==> src/rtl/cpu_run_ctrl.sv <==
// Run controller for one stack CPU: streams a program image into program memory,
// holds the CPU in reset briefly, then runs it until halt or timeout.
module cpu_run_ctrl #(
  parameter int ADDR_WIDTH     = 8,
  parameter int DATA_WIDTH     = 32,
  parameter int RESET_HOLD     = 2,
  parameter int TIMEOUT_CYCLES = 1000,
  parameter int COUNT_WIDTH    = 32
) (
  input  logic                   clk,
  input  logic                   rst,
  input  logic                   start,
  input  logic                   abort,
  input  logic                   load_valid,
  output logic                   load_ready,
  input  logic [DATA_WIDTH-1:0]  load_data,
  input  logic                   load_last,
  output logic                   prog_we,
  output logic [ADDR_WIDTH-1:0]  prog_addr,
  output logic [DATA_WIDTH-1:0]  prog_wdata,
  output logic                   cpu_rst,
  input  logic                   cpu_halt,
  output logic                   busy,
  output logic                   done,
  output logic                   timeout,
  output logic                   overflow,
  output logic [COUNT_WIDTH-1:0] cycle_count
);

  localparam logic [2:0] ST_IDLE = 3'd0;
  localparam logic [2:0] ST_LOAD = 3'd1;
  localparam logic [2:0] ST_HOLD = 3'd2;
  localparam logic [2:0] ST_RUN  = 3'd3;
  localparam logic [2:0] ST_DONE = 3'd4;

  localparam int HOLD_W = (RESET_HOLD > 1) ? $clog2(RESET_HOLD) : 1;
  localparam logic [HOLD_W-1:0]      HOLD_LAST   = HOLD_W'(RESET_HOLD - 1);
  localparam logic [COUNT_WIDTH-1:0] TIMEOUT_VAL = COUNT_WIDTH'(TIMEOUT_CYCLES);

  logic [2:0]             state_q, state_d;
  logic [ADDR_WIDTH-1:0]  ptr_q, ptr_d;
  logic [HOLD_W-1:0]      hold_q, hold_d;
  logic [COUNT_WIDTH-1:0] cycle_count_q, cycle_count_d;
  logic                   timeout_q, timeout_d;
  logic                   overflow_q, overflow_d;
  logic                   prog_we_q, prog_we_d;
  logic [ADDR_WIDTH-1:0]  prog_addr_q, prog_addr_d;
  logic [DATA_WIDTH-1:0]  prog_wdata_q, prog_wdata_d;
  logic                   load_ready_q, load_ready_d;
  logic                   busy_q, busy_d;
  logic                   done_q, done_d;
  logic                   cpu_rst_q, cpu_rst_d;
  logic                   accept;

  assign accept = load_ready_q && load_valid;

  always_comb begin
    state_d       = state_q;
    ptr_d         = ptr_q;
    hold_d        = hold_q;
    cycle_count_d = cycle_count_q;
    timeout_d     = timeout_q;
    overflow_d    = overflow_q;
    prog_we_d     = 1'b0;
    prog_addr_d   = prog_addr_q;
    prog_wdata_d  = prog_wdata_q;

    // abort outranks everything, including a word handshaking in the same cycle
    if (abort) begin
      state_d = ST_IDLE;
    end else begin
      case (state_q)
        ST_IDLE, ST_DONE: begin
          if (start) begin
            state_d       = ST_LOAD;
            ptr_d         = '0;
            cycle_count_d = '0;
            timeout_d     = 1'b0;
            overflow_d    = 1'b0;
          end
        end
        ST_LOAD: begin
          if (accept) begin
            prog_we_d    = 1'b1;
            prog_addr_d  = ptr_q;
            prog_wdata_d = load_data;
            ptr_d        = ptr_q + 1'b1;
            if (load_last) begin
              state_d = ST_HOLD;
              hold_d  = '0;
            end else if (ptr_q == '1) begin
              overflow_d = 1'b1;
              state_d    = ST_DONE;
            end
          end
        end
        ST_HOLD: begin
          if (hold_q == HOLD_LAST) state_d = ST_RUN;
          else hold_d = hold_q + 1'b1;
        end
        ST_RUN: begin
          if (cycle_count_q != '1) cycle_count_d = cycle_count_q + 1'b1;
          // halt wins over a timeout reached in the same cycle
          if (cpu_halt) begin
            state_d = ST_DONE;
          end else if (cycle_count_d >= TIMEOUT_VAL) begin
            timeout_d = 1'b1;
            state_d   = ST_DONE;
          end
        end
        default: state_d = ST_IDLE;
      endcase
    end

    load_ready_d = (state_d == ST_LOAD);
    busy_d       = (state_d == ST_LOAD) || (state_d == ST_HOLD) || (state_d == ST_RUN);
    done_d       = (state_d == ST_DONE);
    cpu_rst_d    = (state_d != ST_RUN);
  end

  always_ff @(posedge clk) begin
    if (rst) begin
      state_q       <= ST_IDLE;
      ptr_q         <= '0;
      hold_q        <= '0;
      cycle_count_q <= '0;
      timeout_q     <= 1'b0;
      overflow_q    <= 1'b0;
      prog_we_q     <= 1'b0;
      prog_addr_q   <= '0;
      prog_wdata_q  <= '0;
      load_ready_q  <= 1'b0;
      busy_q        <= 1'b0;
      done_q        <= 1'b0;
      cpu_rst_q     <= 1'b1;
    end else begin
      state_q       <= state_d;
      ptr_q         <= ptr_d;
      hold_q        <= hold_d;
      cycle_count_q <= cycle_count_d;
      timeout_q     <= timeout_d;
      overflow_q    <= overflow_d;
      prog_we_q     <= prog_we_d;
      prog_addr_q   <= prog_addr_d;
      prog_wdata_q  <= prog_wdata_d;
      load_ready_q  <= load_ready_d;
      busy_q        <= busy_d;
      done_q        <= done_d;
      cpu_rst_q     <= cpu_rst_d;
    end
  end

  assign load_ready  = load_ready_q;
  assign prog_we     = prog_we_q;
  assign prog_addr   = prog_addr_q;
  assign prog_wdata  = prog_wdata_q;
  assign cpu_rst     = cpu_rst_q;
  assign busy        = busy_q;
  assign done        = done_q;
  assign timeout     = timeout_q;
  assign overflow    = overflow_q;
  assign cycle_count = cycle_count_q;

endmodule
==> config.mk <==
export PLATFORM = asap7
export DESIGN_NAME = cpu_run_ctrl
export DESIGN_NICKNAME = d
export VERILOG_FILES = /design/src/rtl/cpu_run_ctrl.sv
export SDC_FILE = /design/constraint.sdc
export NUM_CORES = 1
export LEC_CHECK = 0
export ABC_AREA = 1
export BUFFER_PORTS_ARGS = -buffer_cell BUFx2_ASAP7_75t_R
export CELL_PAD_IN_SITES_DETAIL_PLACEMENT = 1
export CELL_PAD_IN_SITES_GLOBAL_PLACEMENT = 2
export CORE_MARGIN = 1
export CORE_UTILIZATION = 30
export CORNER = TC
export CTS_CLUSTER_DIAMETER = 10
export DETAILED_ROUTE_END_ITERATION = 10
export PLACE_DENSITY = 0.74
export SETUP_SLACK_MARGIN = 20.0
export SLEW_MARGIN = 30
export SYNTH_ARGS = -nofsm -noshare
export SYNTH_HDL_FRONTEND = slang
export SYNTH_SLANG_ARGS = --single-unit
==> constraint.sdc <==
# times in ps, capacitances in fF
create_clock -name clk -period 420 [get_ports clk]
set_input_delay 42 -clock clk [delete_from_list [all_inputs] [get_ports clk]]
set_output_delay 42 -clock clk [all_outputs]
set_load 3 [all_outputs]
======== Word level (Yosys, flattened, before mapping) ========
Cells that the tools add are included.
word-level totals
  word-level logic and storage cells ...... 82
  register bits ........................... 91
  output and inout port bits .............. 79
  input bits .............................. 39
operators by class
  bitwise logic cells ..................... 2
  $lt $le $gt $ge ......................... 1
  add/subtract/negate cells ............... 3
  equality and inequality tests ........... 18
  reduce and logical (&&, ||, !) cells .... 15
  mux-type cells .......................... 30
operators by type and width
  operator               number
  $mux 32                4
  $pmux 32 s2            1
  $add 32x1->32 const B  1
  $ge 32x10->1 const B   1
  $ne 32x32->1 const B   1
  $mux 3                 8
  $mux 8                 2
  $pmux 8 s2             1
  $ne 2x2->1 const B     7
  $eq 3x2->1 const B     4
  $pmux 3 s4             1
  $mux 1                 10
  $add 8x1->8 const B    1
  $eq 8x8->1 const B     1
  $reduce_and 4->1       2
  $eq 3x1->1 const B     2
  $eq 3x3->1 const B     2
  $pmux 1 s2             3
  $reduce_and 3->1       2
  $reduce_and 6->1       1
  $reduce_bool 2->1      3
  $reduce_and 5->1       1
  $logic_not 3->1        1
  $ne 3x2->1 const B     1
  other kinds (6)        8

======== Logic depth before layout (Yosys ltp) ========
Gate-level depths: netlist (run 1).
  word-level depth ........................ 12
  mapped depth ............................ 16
  depth with buffers taken out ............ 15

======== Worst setup path after synthesis (run 1) ========
No wires, ideal clock.
  kind .................................... reg-to-reg
  start point ............................. reg cycle_count_q[0], in the netlist cycle_count[0]
  end point ............................... reg cpu_rst_q, in the netlist cpu_rst
  cell stages (with the launch flop) ...... 16
  path buffers ............................ 1
  arrival time ............................ 380.5 ps
  data required time ...................... 398.5 ps
  library setup time ...................... 21.5 ps
  path slack .............................. 18.0 ps
  period minus slack after synthesis ...... 402.0 ps
  cell sequence ........................... DFFHQNx1 NOR2x2 NAND2x2 NOR2x2 NAND2x2 NOR2x2 BUFx6f OAI21x1 NAND2x1 NAND2x1 INVx2 NAND2x2 NOR3x2 NAND3x2 OAI21x1 NAND3x1
between the ends
  cells in the longest elaborated chain, start to end .. 10
  elaborated cells on any way between the ends .. 11
  classes of those cells .................. 1 x add/sub; 1 x order compare; 2 x eq/ne; 7 x mux
RTL lines
  element                                               RTL line  source
  start: declaration                                    43        logic [COUNT_WIDTH-1:0] cycle_count_q, cycle_count_d;
  start signal: assignment                              140       cycle_count_q <= cycle_count_d;
  $add 32x1->32 / $ne 32x32->1 (equally long branches)  102       if (cycle_count_q != '1) cycle_count_d = cycle_count_q + 1'b1;
  $mux 32 *                                             102
  $mux 32 *                                             72        case (state_q)
  $mux 32 *                                             69        if (abort) begin
  $ge 32x10->1 *                                        106       end else if (cycle_count_d >= TIMEOUT_VAL) begin
  $mux 3 *                                              106
  $mux 3 *                                              104       if (cpu_halt) begin
  $pmux 3 s4 *                                          72
  $mux 3 *                                              69
  $ne 3x2->1 *                                          118       cpu_rst_d = (state_d != ST_RUN);
  end signal: assignment                                149       cpu_rst_q <= cpu_rst_d;
  end: declaration                                      52        logic cpu_rst_q, cpu_rst_d;
Every way passes the cells marked *; elsewhere a longest branch is shown, timed or not. The select of a mux whose other input is x is not followed.
A chain may end at the register's enable or synchronous reset.

======== Final worst setup path (run 1) ========
  start point ............................. reg cycle_count_q[3], in the netlist cycle_count[3]
  end point ............................... reg load_ready_q, in the netlist load_ready
between the ends
  cells in the longest elaborated chain, start to end .. 10
  elaborated cells on any way between the ends .. 11
  classes of those cells .................. 1 x add/sub; 1 x order compare; 2 x eq/ne; 7 x mux
RTL lines
  element                                               RTL line  source
  $add 32x1->32 / $ne 32x32->1 (equally long branches)  102
  $mux 32 *                                             102
  $mux 32 *                                             72
  $mux 32 *                                             69
  $ge 32x10->1 *                                        106
  $mux 3 *                                              106
  $mux 3 *                                              104
  $pmux 3 s4 *                                          72
  $mux 3 *                                              69
  $eq 3x1->1 *                                          115       load_ready_d = (state_d == ST_LOAD);
  end signal: assignment                                146       load_ready_q <= load_ready_d;
  end: declaration                                      49        logic load_ready_q, load_ready_d;
Marks and branches as above.

==> out/summary.log, run 1 <==
[status] run status completed
[clock_network] latest clock arrival within the worst-skew pair 70 ps
[clock_network] CTS Buffer Depth 2
[global_route] largest net degree at the start of global routing 43
[power_and_ir_drop] share of total power in sequential cells 55.1%
[synth] area of the mapped netlist 80.1 µm²
[sta] final number of max-transition violations 0
[power_and_ir_drop] Leak Pwr 113 nW
[placement] HPWL after detailed placement 1.59 mm
[sta] Setup Skew 6.24 ps
[critical_path] Slowest-stage cell, CP DFFHQNx1
[clock_network] Num CTS Buffers 9
[sta] Hold Violations, Final 0
[synth] net count after synthesis 721
[floorplan] standard-cell row count 60
[synth] Synth area leaders DFFHQNx1 33%, OA21x2 10%, NOR2x1 9.1%
[synth] Synth Register Bits 90
[final_layout] number of nets at the end of the flow 945
[sta] worst-margin pin slew 149 ps
[critical_path] Worst R2R Start cycle_count[3]
[sta] final setup margin 31.9 ps
[clock_network] clock tree from TritonCTS built
[drt] detailed-route wire length per cell 2.10 µm
[final_layout] ANT cells 0
[clock_network] CTS Root Cell BUFx4
[power_and_ir_drop] Psw 0.136 mW
[clock_network] number of levels in the clock H-tree 3
[final_layout] final non-filler cell total 1031
[critical_path] Critical Path Source Type flop
[placement] worst setup slack before clock tree synthesis 2.93 ps
[drt] detailed-route vias per instance 6.21
[clock_network] clk slew on worst S/H paths 39 ps
[drt] sum of routed wire length over all layers 2.17 mm
[drt] starting DRC count in detailed routing 128
[sta] setup repair after global routing missed its margin yes
[drt] total number of vias 6400
[drt] DRC Markers 0
[critical_path] delay of the slowest critical-path stage 72 ps
[synth] share of synthesized area occupied by flip-flops and latches 32.8%
[critical_path] worst path required time 486 ps
[placement] routability cong. 0.578
[power_and_ir_drop] maximum vdd drop 0.00209 V
[critical_path] cells traversed along the worst timing path NOR2x1 > NAND2x2 > NOR2x2 > BUFx6f > NAND2x1 > XOR2x2 > NAND2x1 > NOR2x1 > NAND2x1 > NOR2x1 > NAND3x1 > NOR3x1 > AOI21x1 > NOR3x1
[final_layout] share of final-layout standard cells stronger than drive strength 1 48.0%
[sta] worst slew margin relative to its limit 53.5%
[power_and_ir_drop] internal power component 0.323 mW
[power_and_ir_drop] clock group share of total power 37.1%
[power_and_ir_drop] cell area power density 4420 mW/mm²
[critical_path] count of buffer and inverter cells on the critical path 1
[drt] detailed-router iteration count before antenna repair 4
[global_route] via count of the first global-routing pass 6025
[sta] fmax 2.58 GHz
[floorplan] Top Ports 118
[placement] number of port buffers 117
[critical_path] type of the setup path with the least slack flop to flop
[global_route] first-pass GRT wire length 3.20 mm
[critical_path] critical-path maximum fanout 5
[floorplan] Chip Height 18.3 µm
[synth] area leader, netlist DFFHQNx1
[final_layout] post-synthesis to final-layout area growth 30.1%
[sta] share of the cycle needed by the critical path after routing 92.4%
[flow_run] max-capacitance violation count 0
[worst_hold_path] hold_sp load_data[1]
[power_and_ir_drop] switching fraction of total power 29.7%
[floorplan] die area 336 µm²
[sta] number of endpoints failing setup at the final stage 0
[synth] post-synthesis cell count 682
[global_route] All-Layer GR Usage 7.50%
[power_and_ir_drop] Gate power share 7.8%
[floorplan] chip width 18.3 µm
[critical_path] startpoint of the most critical setup path cycle_count[3]
[synth] portion of synthesized cell area occupied by the leading cell type 32.8%
[critical_path] category of cells accounting for the largest share of critical-path delay simple AND/OR/NAND/NOR gates
[synth] count of unique library cells instantiated by Yosys 29
[worst_hold_path] Hold/Removal Path Class input port to flop
[placement] placed cell count 924
[synth] count of synthesis-stage warnings from yosys 1
[critical_path] endpoint class of the critical path flop
[synth] most common flop cell mapped by yosys DFFHQNx1
[final_layout] final-layout fill cell count 1732
[synth] share of synthesized flip-flops with an asynchronous set or reset 0%
[global_route] total grt overflow 0
[sta] Final Critical Period 388 ps
[floorplan] standard cell core area 264 µm²
[synth] average cell area after synthesis 0.117 µm²
[sta] Setup TNS Final 0 ps
[floorplan] Starting Density 30.3%
[clock_network] sink count of the clock tree 90
[drt] antenna violation net count after detailed routing 0
[critical_path] Critical Path AT 454 ps
## cell families (layout without fill, tap and decap cells)
group,count (synthesis),in the layout,share of synthesized area [%]
xor gates and xnor gates,18,18,3.61
buffers and inverters,148,377,9.25
and+or+nand+nor,244,244,29.5
AOI/OAI and AO/OA,182,182,24.9
DFF,90,90,32.8
## synthesized netlist by cell type, drive strengths merged, types with 10 or more instances
| library cell | instances |
|---|---|
| XOR2 | 18 |
| AND2 | 51 |
| NAND2 | 69 |
| BUF | 27 |
| AOI21 | 27 |
| NAND3 | 10 |
| AO21 | 28 |
| NOR2 | 87 |
| INV | 121 |
| OAI21 | 15 |
| AND3 | 14 |
| DFFHQN | 90 |
| OA21 | 82 |
| NOR3 | 10 |
## worst paths after layout
kind | endpoint | slack, ps | cells after the start
max | load_ready | 32 | 14
min | prog_wdata[1] | 5 | 3
max reg2reg | load_ready | 32 | 14
min reg2reg | prog_addr[5] | 52 | 1
## repair_timing
item,CTS,global route
gates resized for setup,3,19
setup buffers,14,30
cloned,0,0
setup endpoints to repair,7,6
pin swaps,5,33
endpoints found under the hold margin,33,14
hold buffers,33,14
## metal layers
metal	GRT usage (%)	wire length [µm]	vias up	share of wire, %
M7	0	0	-	0
M6	0	0	0	0
M5	2.02	54	0	2.5
M4	1.76	114	74	5.3
M3	15.0	1040	227	48
M2	17.8	953	3497	44
M1	-	-	2602	-
## worst register-to-register path: stages, from the launching register on
cell	delay, ps
DFFHQNx1	72
NOR2x1	30
NAND2x2	21
NOR2x2	19
BUFx6f	24
NAND2x1	24
XOR2x2	40
NAND2x1	18
NOR2x1	15
NAND2x1	13
NOR2x1	17
NAND3x1	22
NOR3x1	22
AOI21x1	27
NOR3x1	20
## final cells by class
class	count	area, µm²	area share, %
Clock inverter	7	1.91	1.83
Clock buffer	9	0.919	0.882
Sequential cell	90	26.3	25.2
Timing Repair Buffer	240	19.2	18.4
Tap cell	120	3.50	3.36
Inverter	121	5.37	5.15
Multi-Input combinational cell	444	47.0	45.1
## power groups by stage
stage / Combinational [mW] / Sequential (mW) / Clock, mW
finish: 0.0359 / 0.253 / 0.171
global route: 0.0380 / 0.253 / 0.181
CTS: 0.0340 / 0.254 / 0.174
detailed placement: 0.0285 / 0.265 / 0
global placement: 0.0285 / 0.265 / 0
floorplan: 0.0184 / 0.265 / 0
## cell usage in the layout (no fill, tap or decap), types with 27 or more instances in the layout
| cell | netlist | final |
|---|---|---|
| OA21x2 | 82 | 82 |
| AOI21x1 | 27 | 27 |
| BUFx3 | 3 | 66 |
| BUFx2 | 23 | 164 |
| DFFHQNx1 | 90 | 89 |
| NAND2x1 | 64 | 62 |
| NOR2x1 | 83 | 78 |
| INVx1 | 119 | 116 |
| AND2x2 | 51 | 50 |
| AO21x1 | 28 | 28 |
## through the flow
stage          util [%]  total power [mW]  hold slack, ps  cell area (µm²)
2_1_floorplan         -             0.283            51.4             80.1
3_3_place_gp       35.2             0.294            53.1             92.9
3_5_place_dp       35.2             0.294            53.2             92.9
4_1_cts            37.7             0.461            1.60             99.7
5_1_grt            39.4             0.472           0.396              104
6_report           39.4             0.460            5.12              104
## flip-flops by register name, indices dropped and copies added, names as in the netlist, 3 cells and up
signal       flops
prog_addr        8
prog_wdata      32
state_q          3
cycle_count     32
ptr_q            8
No activity file was read; power rests on OpenSTA's default activity.
==> run 2: changes to the inputs <==
- ABC_AREA: 1 -> 0
- PLACE_DENSITY: 0.74 -> 0.77
- clock period: 420 -> 310 ps (I/O delays scaled with it)
==> run 2 against run 1 <==
  * The run now ends with negative setup slack unresolved
  * Combinational power rose by 32%
  * Register-to-register slack got worse by 99 ps
  * Core utilization up 2.3 points
  * Synthesized cell count decreased by 16%
  * Non-clock buffer count is 27 higher
  * Setup slack got worse by 99 ps
  * Wire length fell by 6.3%
  * Final cell count is 9.8% lower
  * Synthesized area shrank 12%
  * Fmax rose by 2.9%
  * Critical path type unchanged
  * Critical endpoint is now busy
==> out/summary.log, run 2 <==
[clock_network] sink count of the clock tree 90
[synth] area of the mapped netlist 70.4 µm²
[sta] final setup margin -67.3 ps
[floorplan] chip width 17.3 µm
[critical_path] count of buffer and inverter cells on the critical path 0
[flow_run] max-capacitance violation count 0
[global_route] largest net degree at the start of global routing 49
[sta] Hold Violations, Final 0
[sta] fmax 2.65 GHz
[drt] detailed-route vias per instance 6.66
[global_route] total grt overflow 0
[sta] number of endpoints failing setup at the final stage 36
[placement] HPWL after detailed placement 1.46 mm
[synth] top cells by count, synth 96 x INVx1, 90 x DFFHQNx1, 55 x AO21x1, 43 x OA211x2, 33 x OA21x2
[power_and_ir_drop] maximum vdd drop 0.00208 V
[synth] net count after synthesis 609
[sta] Setup Skew 6.06 ps
[floorplan] standard cell core area 231 µm²
[clock_network] CTS Buffer Depth 2
[synth] Synth area leaders DFFHQNx1 37%, OA211x2 7.1%, AO21x1 6.8%
[critical_path] Slowest-stage cell, CP DFFHQNx1
[critical_path] crit-path most repeated cell OR4x2
[clock_network] latest clock arrival within the worst-skew pair 70 ps
[global_route] All-Layer GR Usage 8.09%
[synth] most frequent cell after synthesis INVx1
[worst_hold_path] Hold/Removal Path Class input port to flop
[drt] detailed-router iteration count before antenna repair 4
[clock_network] clk slew on worst S/H paths 32 ps
[clock_network] CTS Root Cell BUFx4
[critical_path] critical-path maximum fanout 6
[final_layout] post-synthesis to final-layout area growth 37.0%
[sta] worst slew margin relative to its limit 49.3%
[drt] sum of routed wire length over all layers 2.03 mm
[placement] worst setup slack before clock tree synthesis -72.0 ps
[power_and_ir_drop] Leak Pwr 111 nW
[worst_hold_path] worst hold path cell count 4
[critical_path] Critical Path Source Type flop
[sta] Final Critical Period 377 ps
[power_and_ir_drop] cell area power density 6370 mW/mm²
[sta] worst-margin pin slew 162 ps
[floorplan] standard-cell row count 56
[synth] most common flop cell mapped by yosys DFFHQNx1
[synth] count of synthesis-stage warnings from yosys 1
[global_route] via count of the first global-routing pass 6080
[final_layout] Layout Utilization 41.7%
[clock_network] number of levels in the clock H-tree 3
[final_layout] final non-filler cell total 930
[placement] Placed Instance Area 88.0 µm²
[floorplan] Starting Density 30.5%
[critical_path] cells traversed along the worst timing path OR4x2 > OR4x2 > OR5x1 > OAI21x1 > OA211x2 > AND5x2 > AND4x2 > OA21x2
[final_layout] final-layout fill cell count 1509
[final_layout] most frequent cells in the layout 164 x BUFx2, 95 x INVx1, 91 x BUFx3
[final_layout] most frequent standard cell in the layout excluding fill and tap cells BUFx2
[sta] setup repair after global routing missed its margin yes
[critical_path] number of gates on the worst path with buffers counted 8
[synth] Synth Register Bits 90
[placement] routability cong. 0.599
[floorplan] die area 300 µm²
[synth] average cell area after synthesis 0.123 µm²
[global_route] M2 track demand over resource 18.8%
[placement] number of port buffers 117
[sta] share of the cycle needed by the critical path after routing 122%
[status] run status finished, violations left
[final_layout] share of final-layout standard cells stronger than drive strength 1 52.1%
[final_layout] final design area excluding fillers 96.4 µm²
[critical_path] delay of the slowest critical-path stage 58 ps
[clock_network] clock tree from TritonCTS built
[floorplan] Chip Height 17.3 µm
[drt] starting DRC count in detailed routing 90
[critical_path] type of the setup path with the least slack flop to flop
[synth] share of synthesized flip-flops with an asynchronous set or reset 0%
[critical_path] endpoint class of the critical path flop
[final_layout] number of nets at the end of the flow 852
[critical_path] cell count of the worst reg-to-reg path 8
[final_layout] ANT cells 0
[global_route] layer carrying the most global-route usage M2
[drt] antenna violation net count after detailed routing 0
[synth] post-synthesis cell count 570
[critical_path] category of cells accounting for the largest share of critical-path delay simple AND/OR/NAND/NOR gates
[global_route] first-pass GRT wire length 3.13 mm
[clock_network] Num CTS Buffers 9
[drt] DRC Markers 0
[drt] detailed-route wire length per cell 2.18 µm
[global_route] fraction of M4 tracks used by global routing 2.17%
[critical_path] worst path required time 367 ps
[global_route] M3 Use GR 16.4%
[synth] portion of synthesized cell area occupied by the leading cell type 37.3%
[sta] final number of max-transition violations 0
[status] failing checks negative setup slack
[placement] placed cell count 855
[synth] share of synthesized area occupied by flip-flops and latches 37.3%
[floorplan] Top Ports 118
[synth] area leader, netlist DFFHQNx1
[power_and_ir_drop] total power 0.614 mW
[critical_path] Critical Path AT 434 ps
[synth] count of unique library cells instantiated by Yosys 37
[drt] total number of vias 6196
## run 2: cell count changes after synthesis, sizes merged, moves of 21 or more
cell and delta:
INV -25, OR4 +21, OA21 -49, AO21 +27, NOR2 -61, OR3 +34
NAND2 -56, AND2 -38, OA211 +39
## run 2: repair_timing
| action | CTS | global route |
|---|---|---|
| setup endpoints to repair | 39 | 41 |
| setup buffers | 8 | 4 |
| hold buffers | 36 | 11 |
| pin swaps | 20 | 17 |
| hold endpoints to repair | 35 | 11 |
| resized for setup | 8 | 12 |
## run 2: final timing paths
kind                                startpoint        to  slack, ps
worst max-delay path            cycle_count[1]      busy        -67
worst min-delay path                  cpu_halt   timeout          5
worst max register to register  cycle_count[1]      busy        -67
worst min register to register        overflow  overflow         53
## run 2: kinds of logic after synthesis
family | after synthesis | synth area share (%)
simple gates | 158 | 21.7
buf+inv | 131 | 9.82
flops | 90 | 37.3
compound gates | 175 | 27.5
xor+xnor | 16 | 3.67
## run 2: metrics by stage
stage / TNS (ps) / hold WS [ps]
after global routing: -1324 / 0.0406
after global placement: -944 / 54.3
after detailed placement: -1029 / 54.5
final: -1034 / 5.45
after floorplan: -1299 / 42.5
after CTS: -996 / 2.18
## run 2: layout make-up
cell class                      instances  area [µm²]  area share [%]
Timing Repair Buffer                  267        21.8            22.6
Clock buffer                            9       0.919           0.953
Inverter                               96        4.21            4.37
Clock inverter                          7        2.08            2.16
Multi-Input combinational cell        349        37.9            39.3
Sequential cell                        90        26.2            27.2
Tap cell                              112        3.27            3.39
## run 2: power by group
part	total [mW]	switching (mW)	internal, mW	leakage (nW)
Sequential	0.343	0.000568	0.342	19.7
Clock	0.223	0.150	0.0727	2.28
Combinational	0.0474	0.0244	0.0230	88.8
## run 2: worst min-delay path, cell delays in order
cell and delay [ps]:
BUFx2 17, OR3x1 15, AO31x2 20, AOI21x1 8
## run 2: routing by layer
layer / vias to the layer above / routed length, µm
M7: - / 0
M6: 0 / 0
M5: 0 / 48
M4: 60 / 162
M3: 307 / 986
M2: 3397 / 831
M1: 2432 / -
==> run 3: changes to the inputs <==
- PLACE_DENSITY: 0.77 -> not set
- PLACE_DENSITY_LB_ADDON: not set -> 0.1
==> run 3 against run 2 <==
  * The flow still finishes with violations (negative setup slack)
  * Clock power down 8%
  * Critical path type unchanged
  * Worst hold slack worse by 1.7 ps
  * Combinational power down 5.1%
  * Setup slack better by 1.2 ps
  * Register-to-register slack about the same
  * Sequential share of layout area up 0.65 points
  * Non-clock buffer count down 13
  * Core utilization down 0.97 points
  * Sequential power about the same
  * First-iteration DRC count down 20%
  * Highest routed layer unchanged
  * Die area unchanged
==> out/summary.log, run 3 (synthesis results as in run 2) <==
[status] run status finished, violations left
[status] failing checks negative setup slack
[drt] M2 wire length 817 µm
[critical_path] type of the setup path with the least slack flop to flop
[floorplan] Chip Height 17.3 µm
[sta] worst slew margin relative to its limit 70.1%
[global_route] via count of the first global-routing pass 6016
[global_route] first-pass GRT wire length 3.10 mm
[critical_path] capturing point of the worst reg2reg path state_q[0]
[final_layout] most frequent cells in the layout 153 x BUFx2, 95 x INVx1, 90 x DFFHQNx1, 90 x BUFx3, 55 x AO21x1
[sta] Setup TNS Final -1047 ps
[clock_network] clock tree from TritonCTS built
[final_layout] final non-filler cell total 917
[flow_run] max-capacitance violation count 0
[sta] Setup Skew 4.96 ps
[global_route] total grt overflow 0
[clock_network] CTS Buffer Depth 2
[critical_path] reg-to-reg slack, setup -66 ps
[sta] Final Critical Period 376 ps
[critical_path] critical-path maximum fanout 4
[power_and_ir_drop] clock group share of total power 34.6%
[floorplan] standard-cell row count 56
[critical_path] Critical Path AT 433 ps
[worst_hold_path] Hold/Removal Path Class input port to flop
[sta] Hold Violations, Final 0
[global_route] largest net degree at the start of global routing 42
[floorplan] Starting Density 30.5%
[placement] routability cong. 0.536
[floorplan] die area 300 µm²
[critical_path] endpoint class of the critical path flop
[final_layout] Layout Utilization 40.7%
[final_layout] share of final-layout standard cells stronger than drive strength 1 50.8%
[clock_network] latest clock arrival within the worst-skew pair 68 ps
[sta] worst-margin pin slew 95.8 ps
[drt] starting DRC count in detailed routing 72
[critical_path] worst path required time 367 ps
[power_and_ir_drop] Psw 0.162 mW
[power_and_ir_drop] share of total power in sequential cells 57.8%
[clock_network] number of levels in the clock H-tree 3
[clock_network] CTS Root Cell BUFx4
[drt] detailed-router iteration count before antenna repair 3
[drt] antenna violation net count after detailed routing 0
[critical_path] capture point of the critical path state_q[0]
[sta] number of endpoints failing setup at the final stage 34
[clock_network] clk slew on worst S/H paths 30 ps
[final_layout] ANT cells 0
[floorplan] standard cell core area 231 µm²
[drt] total number of vias 5991
[critical_path] Worst R2R Start cycle_count[23]
[drt] sum of routed wire length over all layers 1.99 mm
[drt] detailed-route vias per instance 6.53
[clock_network] Num CTS Buffers 9
[drt] DRC Markers 0
[power_and_ir_drop] total power 0.594 mW
[critical_path] startpoint of the most critical setup path cycle_count[23]
[drt] M4 Wirelength 128 µm
[critical_path] cell count of the worst reg-to-reg path 8
[placement] HPWL after detailed placement 1.47 mm
[sta] final number of max-transition violations 0
[placement] worst setup slack before clock tree synthesis -69.2 ps
[final_layout] number of nets at the end of the flow 839
[floorplan] chip width 17.3 µm
[final_layout] final design area excluding fillers 94.2 µm²
[critical_path] Critical Path Source Type flop
[power_and_ir_drop] Gate power share 7.6%
[power_and_ir_drop] cell area power density 6310 mW/mm²
[power_and_ir_drop] maximum vdd drop 0.00185 V
[drt] sum of M3 wire segment lengths after detailed routing 994 µm
[sta] share of the cycle needed by the critical path after routing 121%
[final_layout] most frequent standard cell in the layout excluding fill and tap cells BUFx2
[power_and_ir_drop] Leak Pwr 109 nW
[final_layout] final-layout fill cell count 1539
[clock_network] sink count of the clock tree 90
[placement] number of port buffers 117
[global_route] All-Layer GR Usage 8.07%
[final_layout] post-synthesis to final-layout area growth 33.8%
[sta] fmax 2.66 GHz
[sta] Worst Hold Slack 3.77 ps
[sta] setup repair after global routing missed its margin yes
[power_and_ir_drop] internal power component 0.432 mW
[placement] Placed Instance Area 88.0 µm²
[sta] final setup margin -66.0 ps
[drt] detailed-route wire length per cell 2.17 µm
[placement] placed cell count 853
[power_and_ir_drop] switching fraction of total power 27.3%
[floorplan] Top Ports 118
-- run 3: changes by cell type in the layout (fill, tap and decap cells not counted), sizes merged --
cell     change
BUF         -12
INV          +3
CKINVDC      -4
-- run 3: layer usage --
layer	share of wire [%]	track usage, %
M2	41	18.2
M3	50	17.0
M4	6.4	1.73
M5	2.6	2.13
M6	0	0
M7	0	0
-- run 3: timing repair --
item | in CTS | in global routing
pin swaps | 12 | 9
setup buffers | 9 | 4
hold buffers | 35 | 0
setup endpoints to repair | 38 | 41
endpoints found under the hold margin | 35 | 0
resized for setup | 5 | 8
-- run 3: how the worst min path moves through the flow --
stage,startpoint,endpoint,slack [ps],depth (start not counted)
floorplan,load_last,overflow,42,2
global placement,overflow,overflow,54,1
detailed placement,overflow,overflow,54,1
CTS,abort,state_q[2],2,3
global route,load_data[9],prog_wdata[9],2,3
finish,abort,state_q[2],4,3
-- run 3: critical path, stage by stage (launching register included) --
cell      delay [ps]
DFFHQNx1          58
OR5x1             63
OR3x1             40
OR5x1             52
OAI21x1            9
OA211x2           28
AND5x2            42
AND4x2            44
OA21x2            26
-- run 3: power by group through the flow --
stage / sequential [mW] / combinational, mW / clock [mW]
final: 0.343 / 0.0450 / 0.206
after global routing: 0.343 / 0.0477 / 0.222
after floorplan: 0.359 / 0.0224 / 0
after CTS: 0.343 / 0.0450 / 0.211
after global placement: 0.359 / 0.0369 / 0
after detailed placement: 0.359 / 0.0369 / 0
-- run 3: final cells by class --
cell class / count / area, µm² / share of cell area [%]
Inverter: 96 / 4.21 / 4.48
Clock buffer: 10 / 0.991 / 1.05
Sequential cell: 90 / 26.2 / 27.9
Tap cell: 112 / 3.27 / 3.47
Multi-Input combinational cell: 349 / 37.6 / 40.0
Clock inverter: 6 / 1.02 / 1.08
Timing Repair Buffer: 254 / 20.8 / 22.1
